<file path="src/rtl/router_arb_pkg.sv">
// Shared types and constants for the router output-port arbiter.
package router_arb_pkg;

   localparam int unsigned N_REQ_DFLT = 4;
   localparam int unsigned SEL_W      = 2;

   typedef enum logic [1:0] {
      IDLE  = 2'd0,
      GRANT = 2'd1,
      GAP   = 2'd2
   } arb_state_e;

endpackage

</file>
<file path="src/rtl/router_out_arb_if.sv">
// Request/grant bundle between the input-port requesters and the output arbiter.
interface router_out_arb_if
   import router_arb_pkg::*;
#(
   parameter int unsigned N_REQ = N_REQ_DFLT
) ();

   logic [N_REQ-1:0] req;
   logic [N_REQ-1:0] o_grant;
   logic [SEL_W-1:0] o_sel;
   logic             o_busy;
   logic             o_timeout;

   modport master (
      input  req,
      output o_grant, o_sel, o_busy, o_timeout
   );

   modport slave (
      output req,
      input  o_grant, o_sel, o_busy, o_timeout
   );

endinterface

</file>
<file path="src/rtl/rr_arb_pick.sv">
// Combinational round-robin picker: first set req bit at or above ptr, else lowest set bit.
module rr_arb_pick
   import router_arb_pkg::*;
#(
   parameter int unsigned N_REQ = N_REQ_DFLT
) (
   input  logic [N_REQ-1:0] req,
   input  logic [SEL_W-1:0] ptr,
   output logic [N_REQ-1:0] gnt,
   output logic             valid
);

   always_comb begin
      gnt   = '0;
      valid = 1'b0;
      for (int unsigned i = 0; i < N_REQ; i++) begin
         if (!valid && req[i] && (SEL_W'(i) >= ptr)) begin
            gnt[i] = 1'b1;
            valid  = 1'b1;
         end
      end
      // wrap pass: only reached when nothing at or above ptr is requesting
      for (int unsigned i = 0; i < N_REQ; i++) begin
         if (!valid && req[i]) begin
            gnt[i] = 1'b1;
            valid  = 1'b1;
         end
      end
   end

endmodule

</file>
<file path="src/rtl/router_out_arb.sv">
// Router output-port arbiter: round-robin, frame-hold, one dead cycle between frames.
// Optional grant watchdog with requester masking enabled by ROUTER_ARB_TIMEOUT_EN.
module router_out_arb
   import router_arb_pkg::*;
#(
   parameter int unsigned N_REQ = N_REQ_DFLT
`ifdef ROUTER_ARB_TIMEOUT_EN
   , parameter int unsigned TIMEOUT_CYC = 255
`endif
) (
   input  logic             clk,
   input  logic             reset_n,
   router_out_arb_if.master bus
);

   arb_state_e       state_q, state_d;
   logic [N_REQ-1:0] grant_q, grant_d;
   logic [SEL_W-1:0] sel_q, sel_d;
   logic [SEL_W-1:0] ptr_q, ptr_d;
   logic [N_REQ-1:0] elig;
   logic [N_REQ-1:0] pick_gnt;
   logic             pick_valid;
   logic [SEL_W-1:0] pick_idx;

`ifdef ROUTER_ARB_TIMEOUT_EN
   localparam int unsigned CNT_W = $clog2(TIMEOUT_CYC + 1);

   logic [CNT_W-1:0] cnt_q, cnt_d;
   logic [N_REQ-1:0] mask_q, mask_d;
   logic             timeout_q, timeout_d;

   assign elig = bus.req & ~mask_q;
`else
   assign elig = bus.req;
`endif

   rr_arb_pick #(
      .N_REQ (N_REQ)
   ) u_pick (
      .req   (elig),
      .ptr   (ptr_q),
      .gnt   (pick_gnt),
      .valid (pick_valid)
   );

   always_comb begin
      pick_idx = '0;
      for (int unsigned i = 0; i < N_REQ; i++) begin
         if (pick_gnt[i]) pick_idx = pick_idx | SEL_W'(i);
      end
   end

   always_comb begin
      state_d = state_q;
      grant_d = grant_q;
      sel_d   = sel_q;
      ptr_d   = ptr_q;
`ifdef ROUTER_ARB_TIMEOUT_EN
      timeout_d = 1'b0;
      mask_d    = mask_q & bus.req;
      cnt_d     = '0;
`endif
      unique case (state_q)
         IDLE: begin
            if (pick_valid) begin
               state_d = GRANT;
               grant_d = pick_gnt;
               sel_d   = pick_idx;
               ptr_d   = (pick_idx == SEL_W'(N_REQ - 1)) ? '0 : pick_idx + 1'b1;
            end
         end
         GRANT: begin
            if (~|(bus.req & grant_q)) begin
               state_d = GAP;
               grant_d = '0;
               sel_d   = '0;
            end
`ifdef ROUTER_ARB_TIMEOUT_EN
            // a normal frame end wins over a watchdog hit on the same edge
            else if (cnt_q == CNT_W'(TIMEOUT_CYC - 1)) begin
               state_d   = GAP;
               grant_d   = '0;
               sel_d     = '0;
               timeout_d = 1'b1;
               mask_d    = mask_d | grant_q;
            end else begin
               cnt_d = cnt_q + 1'b1;
            end
`endif
         end
         GAP:     state_d = IDLE;
         default: state_d = IDLE;
      endcase
   end

   always_ff @(posedge clk or negedge reset_n) begin
      if (!reset_n) begin
         state_q <= IDLE;
         grant_q <= '0;
         sel_q   <= '0;
         ptr_q   <= '0;
`ifdef ROUTER_ARB_TIMEOUT_EN
         cnt_q     <= '0;
         mask_q    <= '0;
         timeout_q <= 1'b0;
`endif
      end else begin
         state_q <= state_d;
         grant_q <= grant_d;
         sel_q   <= sel_d;
         ptr_q   <= ptr_d;
`ifdef ROUTER_ARB_TIMEOUT_EN
         cnt_q     <= cnt_d;
         mask_q    <= mask_d;
         timeout_q <= timeout_d;
`endif
      end
   end

   assign bus.o_grant = grant_q;
   assign bus.o_sel   = sel_q;
   assign bus.o_busy  = (state_q == GRANT);
`ifdef ROUTER_ARB_TIMEOUT_EN
   assign bus.o_timeout = timeout_q;
`else
   assign bus.o_timeout = 1'b0;
`endif

endmodule

</file>
<file path="src/flat_wrapper.sv">
// flat-port wrapper written by rule: the top's interface ports become plain ports
module router_out_arb_flat import router_arb_pkg::*;
#(
   parameter int unsigned N_REQ = N_REQ_DFLT

)
  (clk, reset_n, bus_req, bus_o_grant, bus_o_sel, bus_o_busy, bus_o_timeout);
  router_out_arb_if #(.N_REQ(N_REQ)) bus_i ();
  input  logic clk;
  input  logic reset_n;
  input wire logic [$bits(bus_i.req)-1:0] bus_req;
  output wire logic [$bits(bus_i.o_grant)-1:0] bus_o_grant;
  output wire logic [$bits(bus_i.o_sel)-1:0] bus_o_sel;
  output wire logic [$bits(bus_i.o_busy)-1:0] bus_o_busy;
  output wire logic [$bits(bus_i.o_timeout)-1:0] bus_o_timeout;
  assign bus_i.req = bus_req;
  assign bus_o_grant = bus_i.o_grant;
  assign bus_o_sel = bus_i.o_sel;
  assign bus_o_busy = bus_i.o_busy;
  assign bus_o_timeout = bus_i.o_timeout;
  router_out_arb #(.N_REQ(N_REQ)) u_core (.clk(clk), .reset_n(reset_n), .bus(bus_i));
endmodule
</file>
<file path="config.mk">
export PLATFORM = ihp-sg13g2
export DESIGN_NAME = router_out_arb_flat
export DESIGN_NICKNAME = d
export VERILOG_FILES = /design/src/rtl/router_arb_pkg.sv /design/src/rtl/router_out_arb_if.sv /design/src/rtl/rr_arb_pick.sv /design/src/rtl/router_out_arb.sv /design/src/flat_wrapper.sv
export SDC_FILE = /design/constraint.sdc
export NUM_CORES = 1
export LEC_CHECK = 0
export BUFFER_PORTS_ARGS = -buffer_cell sg13g2_buf_1
export CORE_AREA = 25 25 88 91
export DETAILED_ROUTE_END_ITERATION = 7
export DIE_AREA = 0 0 113 116
export HOLD_SLACK_MARGIN = 0.15
export PLACE_DENSITY = 0.53
export SYNTH_ARGS = -nofsm -noshare
export SYNTH_HDL_FRONTEND = slang
export SYNTH_SLANG_ARGS = --single-unit
export TNS_END_PERCENT = 1
</file>
<file path="constraint.sdc">
create_clock -name clk -period 0.95 [get_ports clk]
set_input_delay 0.0475 -clock clk [delete_from_list [all_inputs] [get_ports clk]]
set_output_delay 0.0475 -clock clk [all_outputs]
set_load 0.01 [all_outputs]
</file>
==> results of run 1 <==
[repair_timing]
action	CTS	global route
gates resized for setup	0	3
endpoints found under the setup margin	0	5
hold endpoints to repair	1	0
hold buffers	1	0
setup buffers	0	1
[worst paths after layout]
| path | startpoint | end | slack (ns) |
|---|---|---|---|
| setup / recovery | u_core.ptr_q[0]$_DFFE_PN0P_ | u_core.bus.o_sel[0]$_DFFE_PN0P_ | 0.08 |
| hold / removal | bus_req[3] | u_core.bus.o_grant[0]$_DFFE_PN0P_ | 0.22 |
| setup reg to reg | u_core.ptr_q[0]$_DFFE_PN0P_ | u_core.bus.o_sel[0]$_DFFE_PN0P_ | 0.08 |
| hold reg to reg | u_core.bus.o_sel[1]$_DFFE_PN0P_ | u_core.bus.o_sel[1]$_DFFE_PN0P_ | 0.30 |
| max in group asynchronous | reset_n | u_core.state_q[1]$_DFFE_PN0P_ | 0.58 |
| min in group asynchronous | reset_n | u_core.bus.o_grant[3]$_DFFE_PN0P_ | 0.23 |
[state kept, by name, indices dropped and copies added, names as in the netlist]
| signal | count |
|---|---|
| u_core.bus.o_sel | 2 |
| u_core.ptr_q | 2 |
| u_core.state_q | 2 |
| u_core.bus.o_grant | 4 |
[power breakdown]
| part | total [mW] | internal, mW | switching, mW |
|---|---|---|---|
| logic | 0.581 | 0.259 | 0.322 |
| registers | 0.907 | 0.825 | 0.0817 |
| clock network | 0.142 | 0.0627 | 0.0796 |
[routing by layer]
layer   global-route usage  vias to the layer above
Metal1                   -                      271
Metal2              0.0475                      225
Metal3              0.0370                        2
Metal4                   0                        0
Metal5                   0                        -
[area by class of cell]
| class | instances | area (um^2) | share of cell area |
|---|---|---|---|
| inverter | 4 | 21.8 | 0.0187 |
| multi-input combinational | 48 | 464 | 0.400 |
| sequential | 10 | 494 | 0.425 |
| tie | 1 | 7.26 | 0.00625 |
| clock buffer | 3 | 27.2 | 0.0234 |
| timing repair buffer | 19 | 147 | 0.127 |
[logic make-up (layout without fill, tap and decap cells)]
logic type,Yosys count,count (layout),synth area share
other,1,1,0.00717
and+or+nand+nor,29,29,0.260
buffers and inverters,6,26,0.0520
DFF,10,10,0.484
AOI/OAI and AO/OA,19,19,0.197
[synthesized netlist by cell type, drive strengths merged]
cell type / instances / area [um^2]
a21o: 5 / 63.5
buf: 2 / 30.8
nor2b: 3 / 30.8
nor4: 1 / 21.8
nand3: 3 / 27.2
nor2: 3 / 21.8
inv: 4 / 21.8
a21oi: 2 / 18.1
a221oi: 1 / 14.5
dfrbpq: 10 / 490
nand2: 9 / 65.3
and2: 2 / 18.1
o21ai: 9 / 81.6
nand2b: 6 / 59.9
a22oi: 2 / 21.7
tielo: 1 / 7.26
nor3: 2 / 18.1
[worst reg2reg max path: cells and delay by family, from the launching register on]
| family | cells | stage delay (ns) |
|---|---|---|
| simple gates | 2 | 0.27 |
| buf+inv | 1 | 0.07 |
| flops | 1 | 0.21 |
| compound gates | 2 | 0.20 |
[through the flow]
step,instance area (um^2),utilization
floorplan,1010,-
global placement,1100,0.276
detailed placement,1100,0.276
CTS,1150,0.286
global route,1160,0.290
finish,1160,0.290
==> metrics.md, run 1 <==
| Metric | Value |
|---|---|
| DP Worst Slack | `about 0.041 ns` |
| Commonest non-fill, non-tap cell in the layout | `buf_1` |
| Die Wd | `approximately 110 um` |
| Cts bufs inserted | `3` |
| Final nets | `93` |
| CP top delay family | `simple AND/OR/NAND/NOR gates` |
| Pin count of the biggest net entering global routing | `9` |
| Hold WS | `~0.22 ns` |
| Die height | `116 um` |
| Total power | `approximately 1.6 mW` |
| Clk Latency, worst-skew pair | `around 0.15 ns` |
| Die area | `0.0131 mm^2` |
| Synthesized cell area | `~0.001 mm^2` |
| Power per cell area | `1400 mW/mm^2` |
| Post-layout min period | `0.874 ns` |
| Buffers on Ports | `12` |
| WL Metal3 | `just under 900 um` |
| Non-filler cells in the finished layout | `85` |
| Gpl congestion | `around 0.48` |
| Via Count | `around 500` |
| Total wire length | `1.89 mm` |
| First-pass GRT wire length | `2.92 mm` |
| Tapcell Cnt | `0` |
| Run status | `finished, final reports clean` |
| Metal2 Wirelength | `about 1 mm` |
| Initial DRT Pass Iterations | `4` |
| PnR worst setup slack | `0.0763 ns` |
| Worst Path Buf+Inv | `1` |
| CTS tree | `built` |
| Syn-to-layout area delta | `14.7%` |
| Setup TNS Final | `0 ns` |
| Fraction of layout instances using a drive strength above 1 | `0.106` |
| Worst reg-to-reg path cell count | `5` |
| Worst VDD drop | `between 7000 and 8000 uV` |
| Post-Synthesis Cells | `between 60 and 70` |
| Flops & latches, synth | `10` |
| Top Layer Used | `Metal4` |
| Metal4 wire length | `1 um` |
| CP Launch Type | `register` |
| Critical Path RT | `~0.99 ns` |
| CP Depth | `5` |
| Detailed-route wire length per cell | `roughly 22 um` |
| Critical path class | `register to register` |
| Max-fanout violation count | `0` |
| Final number of setup-violating endpoints | `0` |
| Final Hold Vio Count | `0` |
| DR vias/cell | `5.86` |
| Synth Warn # | `1` |
| Detail Route Antenna Nets | `0` |
| Vias in the first global route | `~480` |
| Worst Tran Pin Value | `~0.21 ns` |
| Leakage | `between 150 and 200 nW` |
| Crit path DAT | `a little over 0.9 ns` |
| Total gr overflow | `0` |
| # DRC | `0` |
| Syn_nets | `71` |
| Row Count | `17` |
| Starting density of the core | `0.252` |
| Slowest-stage cell, CP | `dfrbpq_2` |
| Number of H-tree levels | `1` |
| Core area | `around 0.004 mm^2` |
| Top Ports | `14` |
| Total GRT Usage | `0.0209` |
| N_diodes | `0` |
| Fmax | `around 1.1 GHz` |
| Worst Setup End Kind | `register` |
| Tcrit/Tclk final | `0.920` |
| CTS Root Cell | `buf_2` |
| Dpl cells | `80` |
| Initial DRC count | `31` |
| Initial antenna violation count | `0` |
| Slowest stage delay, CP | `around 0.21 ns` |
| RSZ-0062 raised after global routing | `false` |
| Fin. max-slew vios | `0` |
| Relative slew slack | `0.917` |
| Crit-path cells | `inv_1 > o21ai_1 > nand3_1 > nand2b_1 > a21o_1` |
| # clock sinks | `10` |
| Register area share after synthesis | `0.484` |
| CP Max Fanout | `5` |
| Dpl hpwl | `between 1.5 and 2 mm` |
| Filler cells | `~280` |
| Worst Skew | `between 0.002 and 0.0025 ns` |
| Worst-path clk slew | `about 0.060 ns` |
| Post-synth cell types | `20` |
| Max cap viols | `0` |
| Most frequent cells in the layout | `buf_1, nand2_1, o21ai_1` |
| WHS Path Cells | `4` |
| Mean Syn Cell Area | `15.6 um^2` |
| Hold Crit Class | `input port to register` |
| Clock Path Buffers | `2` |
No activity file was read; power rests on OpenSTA's default activity.
==> inputs of run 2 (changes only) <==
ABC_AREA = 1   (was default)
CORE_AREA = default   (was 25 25 88 91)
CORE_MARGIN = 25   (was default)
CORE_UTILIZATION = 27   (was default)
DIE_AREA = default   (was 0 0 113 116)
PLACE_DENSITY = 0.54   (was 0.53)
==> metrics.md, run 2 <==
| Metric | Value |
|---|---|
| Core area | `0.00374 mm^2 (was 0.00401 mm^2)` |
| Syn_nets | `83 (was 71)` |
| Die area | `0.0127 mm^2 (was 0.0131 mm^2)` |
| Total power | `1.81 mW (was 1.63 mW)` |
| CTS tree | `built (unchanged)` |
| Clock Path Buffers | `2 (unchanged)` |
| Register area share after synthesis | `0.462 (was 0.484)` |
| # DRC | `0 (unchanged)` |
| Tapcell Cnt | `0 (unchanged)` |
| First-pass GRT wire length | `3.59 mm (was 2.92 mm)` |
| Total gr overflow | `0 (unchanged)` |
| Critical Path RT | `0.98 ns (was 0.99 ns)` |
| Fraction of layout instances using a drive strength above 1 | `0.145 (was 0.106)` |
| Slowest stage delay, CP | `0.22 ns (was 0.21 ns)` |
| Pin count of the biggest net entering global routing | `9 (unchanged)` |
| Via Count | `563 (was 498)` |
| Synth Warn # | `1 (unchanged)` |
| # clock sinks | `10 (unchanged)` |
| Max cap viols | `0 (unchanged)` |
| Synthesized cell area | `0.00106 mm^2 (was 0.00101 mm^2)` |
| Fin area | `0.00130 mm^2 (was 0.00116 mm^2)` |
| Syn-to-layout area delta | `22.6% (was 14.7%)` |
| Most used DFF post-synth | `dfrbpq_1 (unchanged)` |
| Initial DRT Pass Iterations | `4 (unchanged)` |
| Crit-path cells | `nor2_2 > nand2_2 > nand2_2 > nor3_2 > nand3_1 > o21ai_1 > buf_1 > nand2_2 > o21ai_1 (was inv_1 > o21ai_1 > nand3_1 > nand2b_1 > a21o_1)` |
| Crit path DAT | `1.15 ns (was 0.91 ns)` |
| Number of H-tree levels | `1 (unchanged)` |
| Worst path most repeated cell | `nand2_2` |
| Worst VDD drop | `6140 uV (was 7420 uV)` |
| Fin. max-slew vios | `0 (unchanged)` |
| Fmax | `0.893 GHz (was 1.14 GHz)` |
| Top Ports | `14 (unchanged)` |
| Relative slew slack | `0.913 (was 0.917)` |
| Critical path class | `register to register (unchanged)` |
| Total GRT Usage | `0.0261 (was 0.0209)` |
| Worst Skew | `0.00572 ns (was 0.00224 ns)` |
| Worst Path Buf+Inv | `1 (unchanged)` |
| Worst Setup End Kind | `register (unchanged)` |
| Initial antenna violation count | `0 (unchanged)` |
| Dpl cells | `105 (was 80)` |
| Dpl hpwl | `1.82 mm (was 1.61 mm)` |
| Gpl congestion | `0.467 (was 0.482)` |
| Post-synth top cells | `nand2_1, dfrbpq_1, inv_1, nand3_1, nor2_1 (was dfrbpq_1, nand2_1, o21ai_1, a21o_1, nand2b_1)` |
| Run status | `finished with violations (was finished, final reports clean)` |
| PnR worst setup slack | `-0.170 ns (was 0.0763 ns)` |
| Cts bufs inserted | `3 (unchanged)` |
| Buffers on Ports | `12 (unchanged)` |
| Die height | `113 um (was 116 um)` |
| Leakage | `154 nW (was 180 nW)` |
| Post-layout min period | `1.12 ns (was 0.874 ns)` |
| Die Wd | `113 um (about the same)` |
| Vias in the first global route | `617 (was 484)` |
| RSZ-0062 raised after global routing | `true (was false)` |
| Reg area | `494 um^2 (unchanged)` |
| Initial DRC count | `29 (was 31)` |
| CTS Root Cell | `buf_2 (unchanged)` |
| Non-filler cells in the finished layout | `110 (was 85)` |
| Final number of setup-violating endpoints | `9 (was 0)` |
| Commonest non-fill, non-tap cell in the layout | `buf_1 (unchanged)` |
| Max-fanout violation count | `0 (unchanged)` |
| DP Worst Slack | `-0.177 ns (was 0.0414 ns)` |
| Largest register FFs | `4 (unchanged)` |
| Post-Synthesis Cells | `77 (was 65)` |
| Row Count | `16 (was 17)` |
| Area of the multi-input gates | `481 um^2 (was 464 um^2)` |
| Hold Crit Class | `input port to asynchronous set/reset pin (was input port to register)` |
| Slowest-stage cell, CP | `dfrbpq_2 (unchanged)` |
| DR vias/cell | `5.12 (was 5.86)` |
| Final Hold Vio Count | `0 (unchanged)` |
| Worst-path clk slew | `0.06 ns (about the same)` |
| Most frequent cells in the layout | `buf_1, nand2_1, inv_1 (was buf_1, nand2_1, o21ai_1)` |
| Total wire length | `2.13 mm (was 1.89 mm)` |
| Placed Area | `0.00125 mm^2 (was 0.00110 mm^2)` |
| Failing checks | `negative setup slack` |
| N_diodes | `0 (unchanged)` |
| Post-synth cell types | `21 (was 20)` |
| CP Launch Type | `register (unchanged)` |
| Filler cells | `267 (was 283)` |
| Area share of the largest cell type after synthesis | `0.462 (was 0.484)` |
| Most common cell in the synthesized netlist | `nand2_1 (was dfrbpq_1)` |
| CP top delay family | `simple AND/OR/NAND/NOR gates (unchanged)` |
| Flops & latches, synth | `10 (unchanged)` |
| Synth area leader | `dfrbpq_1 (unchanged)` |
| Tcrit/Tclk final | `1.18 (was 0.920)` |
| Detail Route Antenna Nets | `0 (unchanged)` |
| Clk Latency, worst-skew pair | `0.16 ns (was 0.15 ns)` |
| Power per cell area | `1390 mW/mm^2 (was 1400 mW/mm^2)` |
| Worst Tran Pin Value | `0.219 ns (was 0.209 ns)` |
| Setup TNS Final | `-1.27 ns (was 0 ns)` |
| Detailed-route wire length per cell | `19.4 um (was 22.2 um)` |
| CP Max Fanout | `5 (unchanged)` |
| Mean Syn Cell Area | `13.8 um^2 (was 15.6 um^2)` |
| Starting density of the core | `0.283 (was 0.252)` |
| Final nets | `118 (was 93)` |
| Synth area leaders | `dfrbpq_1, nand2_1, nand3_1, inv_1, nand2_2 (was dfrbpq_1, o21ai_1, nand2_1, a21o_1, nand2b_1)` |
## run 2: routing by layer
metal	GRT usage	wire, um	vias up
Metal1	-	-	319
Metal2	0.0687	1250	236
Metal3	0.0393	863	8
Metal4	0	20	0
Metal5	0	0	-
## run 2: final cells by class
type / instances / area share
Clock buffer: 3 / 0.0209
Inverter: 10 / 0.0433
Sequential cell: 10 / 0.380
Multi-Input combinational cell: 54 / 0.370
Timing Repair Buffer: 32 / 0.180
Tie cell: 1 / 0.00559
## run 2: kinds of logic (layout without fill, tap and decap cells)
family          Yosys count  after routing  share of synthesized area
compound gates            7              7                     0.0651
simple gates             47             47                      0.384
other cells               1              1                    0.00685
buf+inv                  12             45                     0.0822
flops                    10             10                      0.462
## run 2: power by group
| part | internal, mW | switching, mW |
|---|---|---|
| clock | 0.0629 | 0.0860 |
| sequential | 0.837 | 0.0767 |
| combinational | 0.307 | 0.442 |
| total | 1.21 | 0.605 |
## run 2: timing repair
action                                  CTS  global route
hold buffers                              0             0
pin swaps                                 2             2
endpoints found under the setup margin    9             9
endpoints found under the hold margin     0             0
resized for setup                         2             1
setup buffers                             2             0
## run 2: final timing paths
check / end / cells past startpoint / startpoint / slack [ns]
max in group asynchronous: u_core.state_q[1]$_DFFE_PN0P_ / 2 / reset_n / 0.58
worst max-delay path: u_core.bus.o_grant[1]$_DFFE_PN0P_ / 9 / u_core.ptr_q[1]$_DFFE_PN0P_ / -0.17
worst max register to register: u_core.bus.o_grant[1]$_DFFE_PN0P_ / 9 / u_core.ptr_q[1]$_DFFE_PN0P_ / -0.17
min in group clk: u_core.state_q[1]$_DFFE_PN0P_ / 5 / bus_req[3] / 0.23
worst min-delay path: u_core.ptr_q[1]$_DFFE_PN0P_ / 1 / reset_n / 0.23
worst min register to register: u_core.bus.o_sel[1]$_DFFE_PN0P_ / 2 / u_core.bus.o_sel[1]$_DFFE_PN0P_ / 0.31
## run 2: per-stage QoR
step	hold slack, ns	utilization
global route	0.234	0.347
floorplan	0.145	-
CTS	0.221	0.345
finish	0.225	0.347
detailed placement	0.295	0.333
global placement	0.302	0.333
## run 2: worst register-to-register path, stage by stage (launching register included)
cell,delay (ns)
dfrbpq_2,0.22
nor2_2,0.05
nand2_2,0.03
nand2_2,0.05
nor3_2,0.08
nand3_1,0.11
o21ai_1,0.16
buf_1,0.11
nand2_2,0.08
o21ai_1,0.10
==> inputs of run 3 (changes only) <==
CELL_PAD_IN_SITES_DETAIL_PLACEMENT = 1   (was default)
CELL_PAD_IN_SITES_GLOBAL_PLACEMENT = 2   (was default)
PLACE_DENSITY = 0.76   (was 0.54)
==> metrics.md, run 3 (synthesis results as in run 2) <==
| Metric | Value |
|---|---|
| Total wire length | `2.44 mm (was 2.13 mm)` |
| Gpl congestion | `0.481 (was 0.467)` |
| Worst VDD drop | `14700 uV (was 6140 uV)` |
| CP Launch Type | `register (unchanged)` |
| Starting density of the core | `0.283 (unchanged)` |
| Final nets | `122 (was 118)` |
| Number of H-tree levels | `1 (unchanged)` |
| Run status | `finished with violations (unchanged)` |
| Commonest non-fill, non-tap cell in the layout | `buf_1 (unchanged)` |
| Non-filler cells in the finished layout | `114 (was 110)` |
| Crit path DAT | `1.17 ns (was 1.15 ns)` |
| Dpl hpwl | `2.07 mm (was 1.82 mm)` |
| Tcrit/Tclk final | `1.19 (was 1.18)` |
| Power share of the clock group | `0.079 (was 0.082)` |
| CTS Root Cell | `buf_2 (unchanged)` |
| Syn-to-layout area delta | `27.7% (was 22.6%)` |
| Worst Setup End Kind | `register (unchanged)` |
| Pin count of the biggest net entering global routing | `9 (unchanged)` |
| DP Worst Slack | `-0.202 ns (was -0.177 ns)` |
| Worst-path clk slew | `0.06 ns (about the same)` |
| Fmax | `0.886 GHz (was 0.893 GHz)` |
| Critical path class | `register to register (unchanged)` |
| Hold WS | `0.236 ns (was 0.225 ns)` |
| Cts bufs inserted | `3 (unchanged)` |
| Fin area | `0.00135 mm^2 (was 0.00130 mm^2)` |
| Row Count | `16 (unchanged)` |
| Initial DRT Pass Iterations | `4 (unchanged)` |
| NetSw | `0.649 mW (was 0.605 mW)` |
| # clock sinks | `10 (unchanged)` |
| Worst reg-to-reg path cell count | `10 (was 9)` |
| Detailed-route wire length per cell | `21.4 um (was 19.4 um)` |
| Post-layout min period | `1.13 ns (was 1.12 ns)` |
| Placed Area | `0.00128 mm^2 (was 0.00125 mm^2)` |
| RSZ-0062 raised after global routing | `true (unchanged)` |
| Vias in the first global route | `676 (was 617)` |
| Power per cell area | `1430 mW/mm^2 (was 1390 mW/mm^2)` |
| Tapcell Cnt | `0 (unchanged)` |
| Combinational share of power | `0.446 (was 0.413)` |
| Die height | `113 um (unchanged)` |
| Initial DRC count | `29 (unchanged)` |
| Hold Crit Class | `input port to asynchronous set/reset pin (unchanged)` |
| Internal | `1.29 mW (was 1.21 mW)` |
| Die Wd | `113 um (unchanged)` |
| Core area | `0.00374 mm^2 (unchanged)` |
| Clk Latency, worst-skew pair | `0.17 ns (was 0.16 ns)` |
| Largest register FFs | `4 (unchanged)` |
| Clock Path Buffers | `2 (unchanged)` |
| Final number of setup-violating endpoints | `9 (unchanged)` |
| Worst Skew | `0.00791 ns (was 0.00572 ns)` |
| Final Hold Vio Count | `0 (unchanged)` |
| Max-fanout violation count | `0 (unchanged)` |
| Most frequent cells in the layout | `buf_1, nand2_1, inv_1 (unchanged)` |
| Fraction of layout instances using a drive strength above 1 | `0.184 (was 0.145)` |
| Failing checks | `negative setup slack (unchanged)` |
| Crit-path cells | `nor2_2 > nand2_2 > nand2_2 > nor3_2 > nand3_1 > o21ai_1 > buf_2 > buf_2 > nand3_1 > nand2b_1 (was nor2_2 > nand2_2 > nand2_2 > nor3_2 > nand3_1 > o21ai_1 > buf_1 > nand2_2 > o21ai_1)` |
| Relative slew slack | `0.908 (was 0.913)` |
| CP Max Fanout | `4 (was 5)` |
| Critical Path RT | `1.00 ns (was 0.98 ns)` |
| Filler cells | `305 (was 267)` |
| Switching share of power | `0.334 (about the same)` |
| N_diodes | `0 (unchanged)` |
| Total GRT Usage | `0.0299 (was 0.0261)` |
| Slowest stage delay, CP | `0.23 ns (was 0.22 ns)` |
| Max cap viols | `0 (unchanged)` |
| PnR worst setup slack | `-0.179 ns (was -0.170 ns)` |
| Initial antenna violation count | `0 (unchanged)` |
| Fin. max-slew vios | `0 (unchanged)` |
| # DRC | `0 (unchanged)` |
| DR vias/cell | `5.12 (about the same)` |
| Via Count | `584 (was 563)` |
| CTS tree | `built (unchanged)` |
| Seq pwr share | `0.474 (was 0.504)` |
| Dpl cells | `109 (was 105)` |
| Buffers on Ports | `12 (unchanged)` |
| Leakage | `139 nW (was 154 nW)` |
| Total gr overflow | `0 (unchanged)` |
| Slowest-stage cell, CP | `dfrbpq_2 (unchanged)` |
| Die area | `0.0127 mm^2 (unchanged)` |
| First-pass GRT wire length | `4.11 mm (was 3.59 mm)` |
| Top Ports | `14 (unchanged)` |
| Detail Route Antenna Nets | `0 (unchanged)` |
| Worst Tran Pin Value | `0.232 ns (was 0.219 ns)` |
[run 3: layout make-up]
class,instances,area [um^2],share of cell area
timing repair buffer,36,285,0.210
tie,1,7.26,0.00536
clock buffer,3,27.2,0.0201
multi-input combinational,54,484,0.358
sequential,10,494,0.365
inverter,10,56.2,0.0416
[run 3: power by group through the flow]
stage                     logic (mW)  registers, mW  clock network [mW]
after floorplan                0.488          0.923                   0
after global placement         0.792          0.915                   0
after detailed placement       0.797          0.924                   0
after CTS                      0.836          0.923               0.163
after global routing           0.981          0.938               0.180
final                          0.866          0.920               0.154
[run 3: worst max-delay path, delay by kind of cell (launching register included)]
kind / cells / cell delay, ns
flip-flops: 1 / 0.23
buffers and inverters: 2 / 0.23
AND/OR/NAND/NOR: 7 / 0.42
AO/OA/AOI/OAI: 1 / 0.13
[run 3: metrics by stage]
stage / TNS (ns) / utilization / power [mW]
global route: -2.68 / 0.361 / 2.10
CTS: -1.45 / 0.357 / 1.92
detailed placement: -1.55 / 0.342 / 1.72
floorplan: -0.853 / - / 1.41
global placement: -1.06 / 0.342 / 1.71
finish: -1.34 / 0.361 / 1.94
[run 3: worst paths after layout]
| check | start | end | slack [ns] |
|---|---|---|---|
| min in group clk | bus_req[3] | u_core.state_q[1]$_DFFE_PN0P_ | 0.24 |
| min reg2reg | u_core.bus.o_sel[0]$_DFFE_PN0P_ | u_core.bus.o_sel[0]$_DFFE_PN0P_ | 0.31 |
| max reg2reg | u_core.ptr_q[1]$_DFFE_PN0P_ | u_core.bus.o_sel[0]$_DFFE_PN0P_ | -0.18 |
| min | reset_n | u_core.bus.o_grant[3]$_DFFE_PN0P_ | 0.24 |
| max in group asynchronous | reset_n | u_core.state_q[0]$_DFFE_PN0P_ | 0.54 |
| max | u_core.ptr_q[1]$_DFFE_PN0P_ | u_core.bus.o_sel[0]$_DFFE_PN0P_ | -0.18 |
[run 3: timing repair]
action                                  4_1_cts  5_1_grt
gates resized for setup                       5        2
pin swaps                                     2        3
endpoints found under the setup margin        9        9
hold buffers                                  0        0
setup buffers                                 2        0
hold endpoints to repair                      0        0
cloned                                        0        0
[run 3: layer usage]
metal,GRT usage,up-vias,routed length (um)
Metal4,0,0,6
Metal1,-,323,-
Metal3,0.0497,2,1150
Metal2,0.0725,259,1290
Metal5,0,-,0
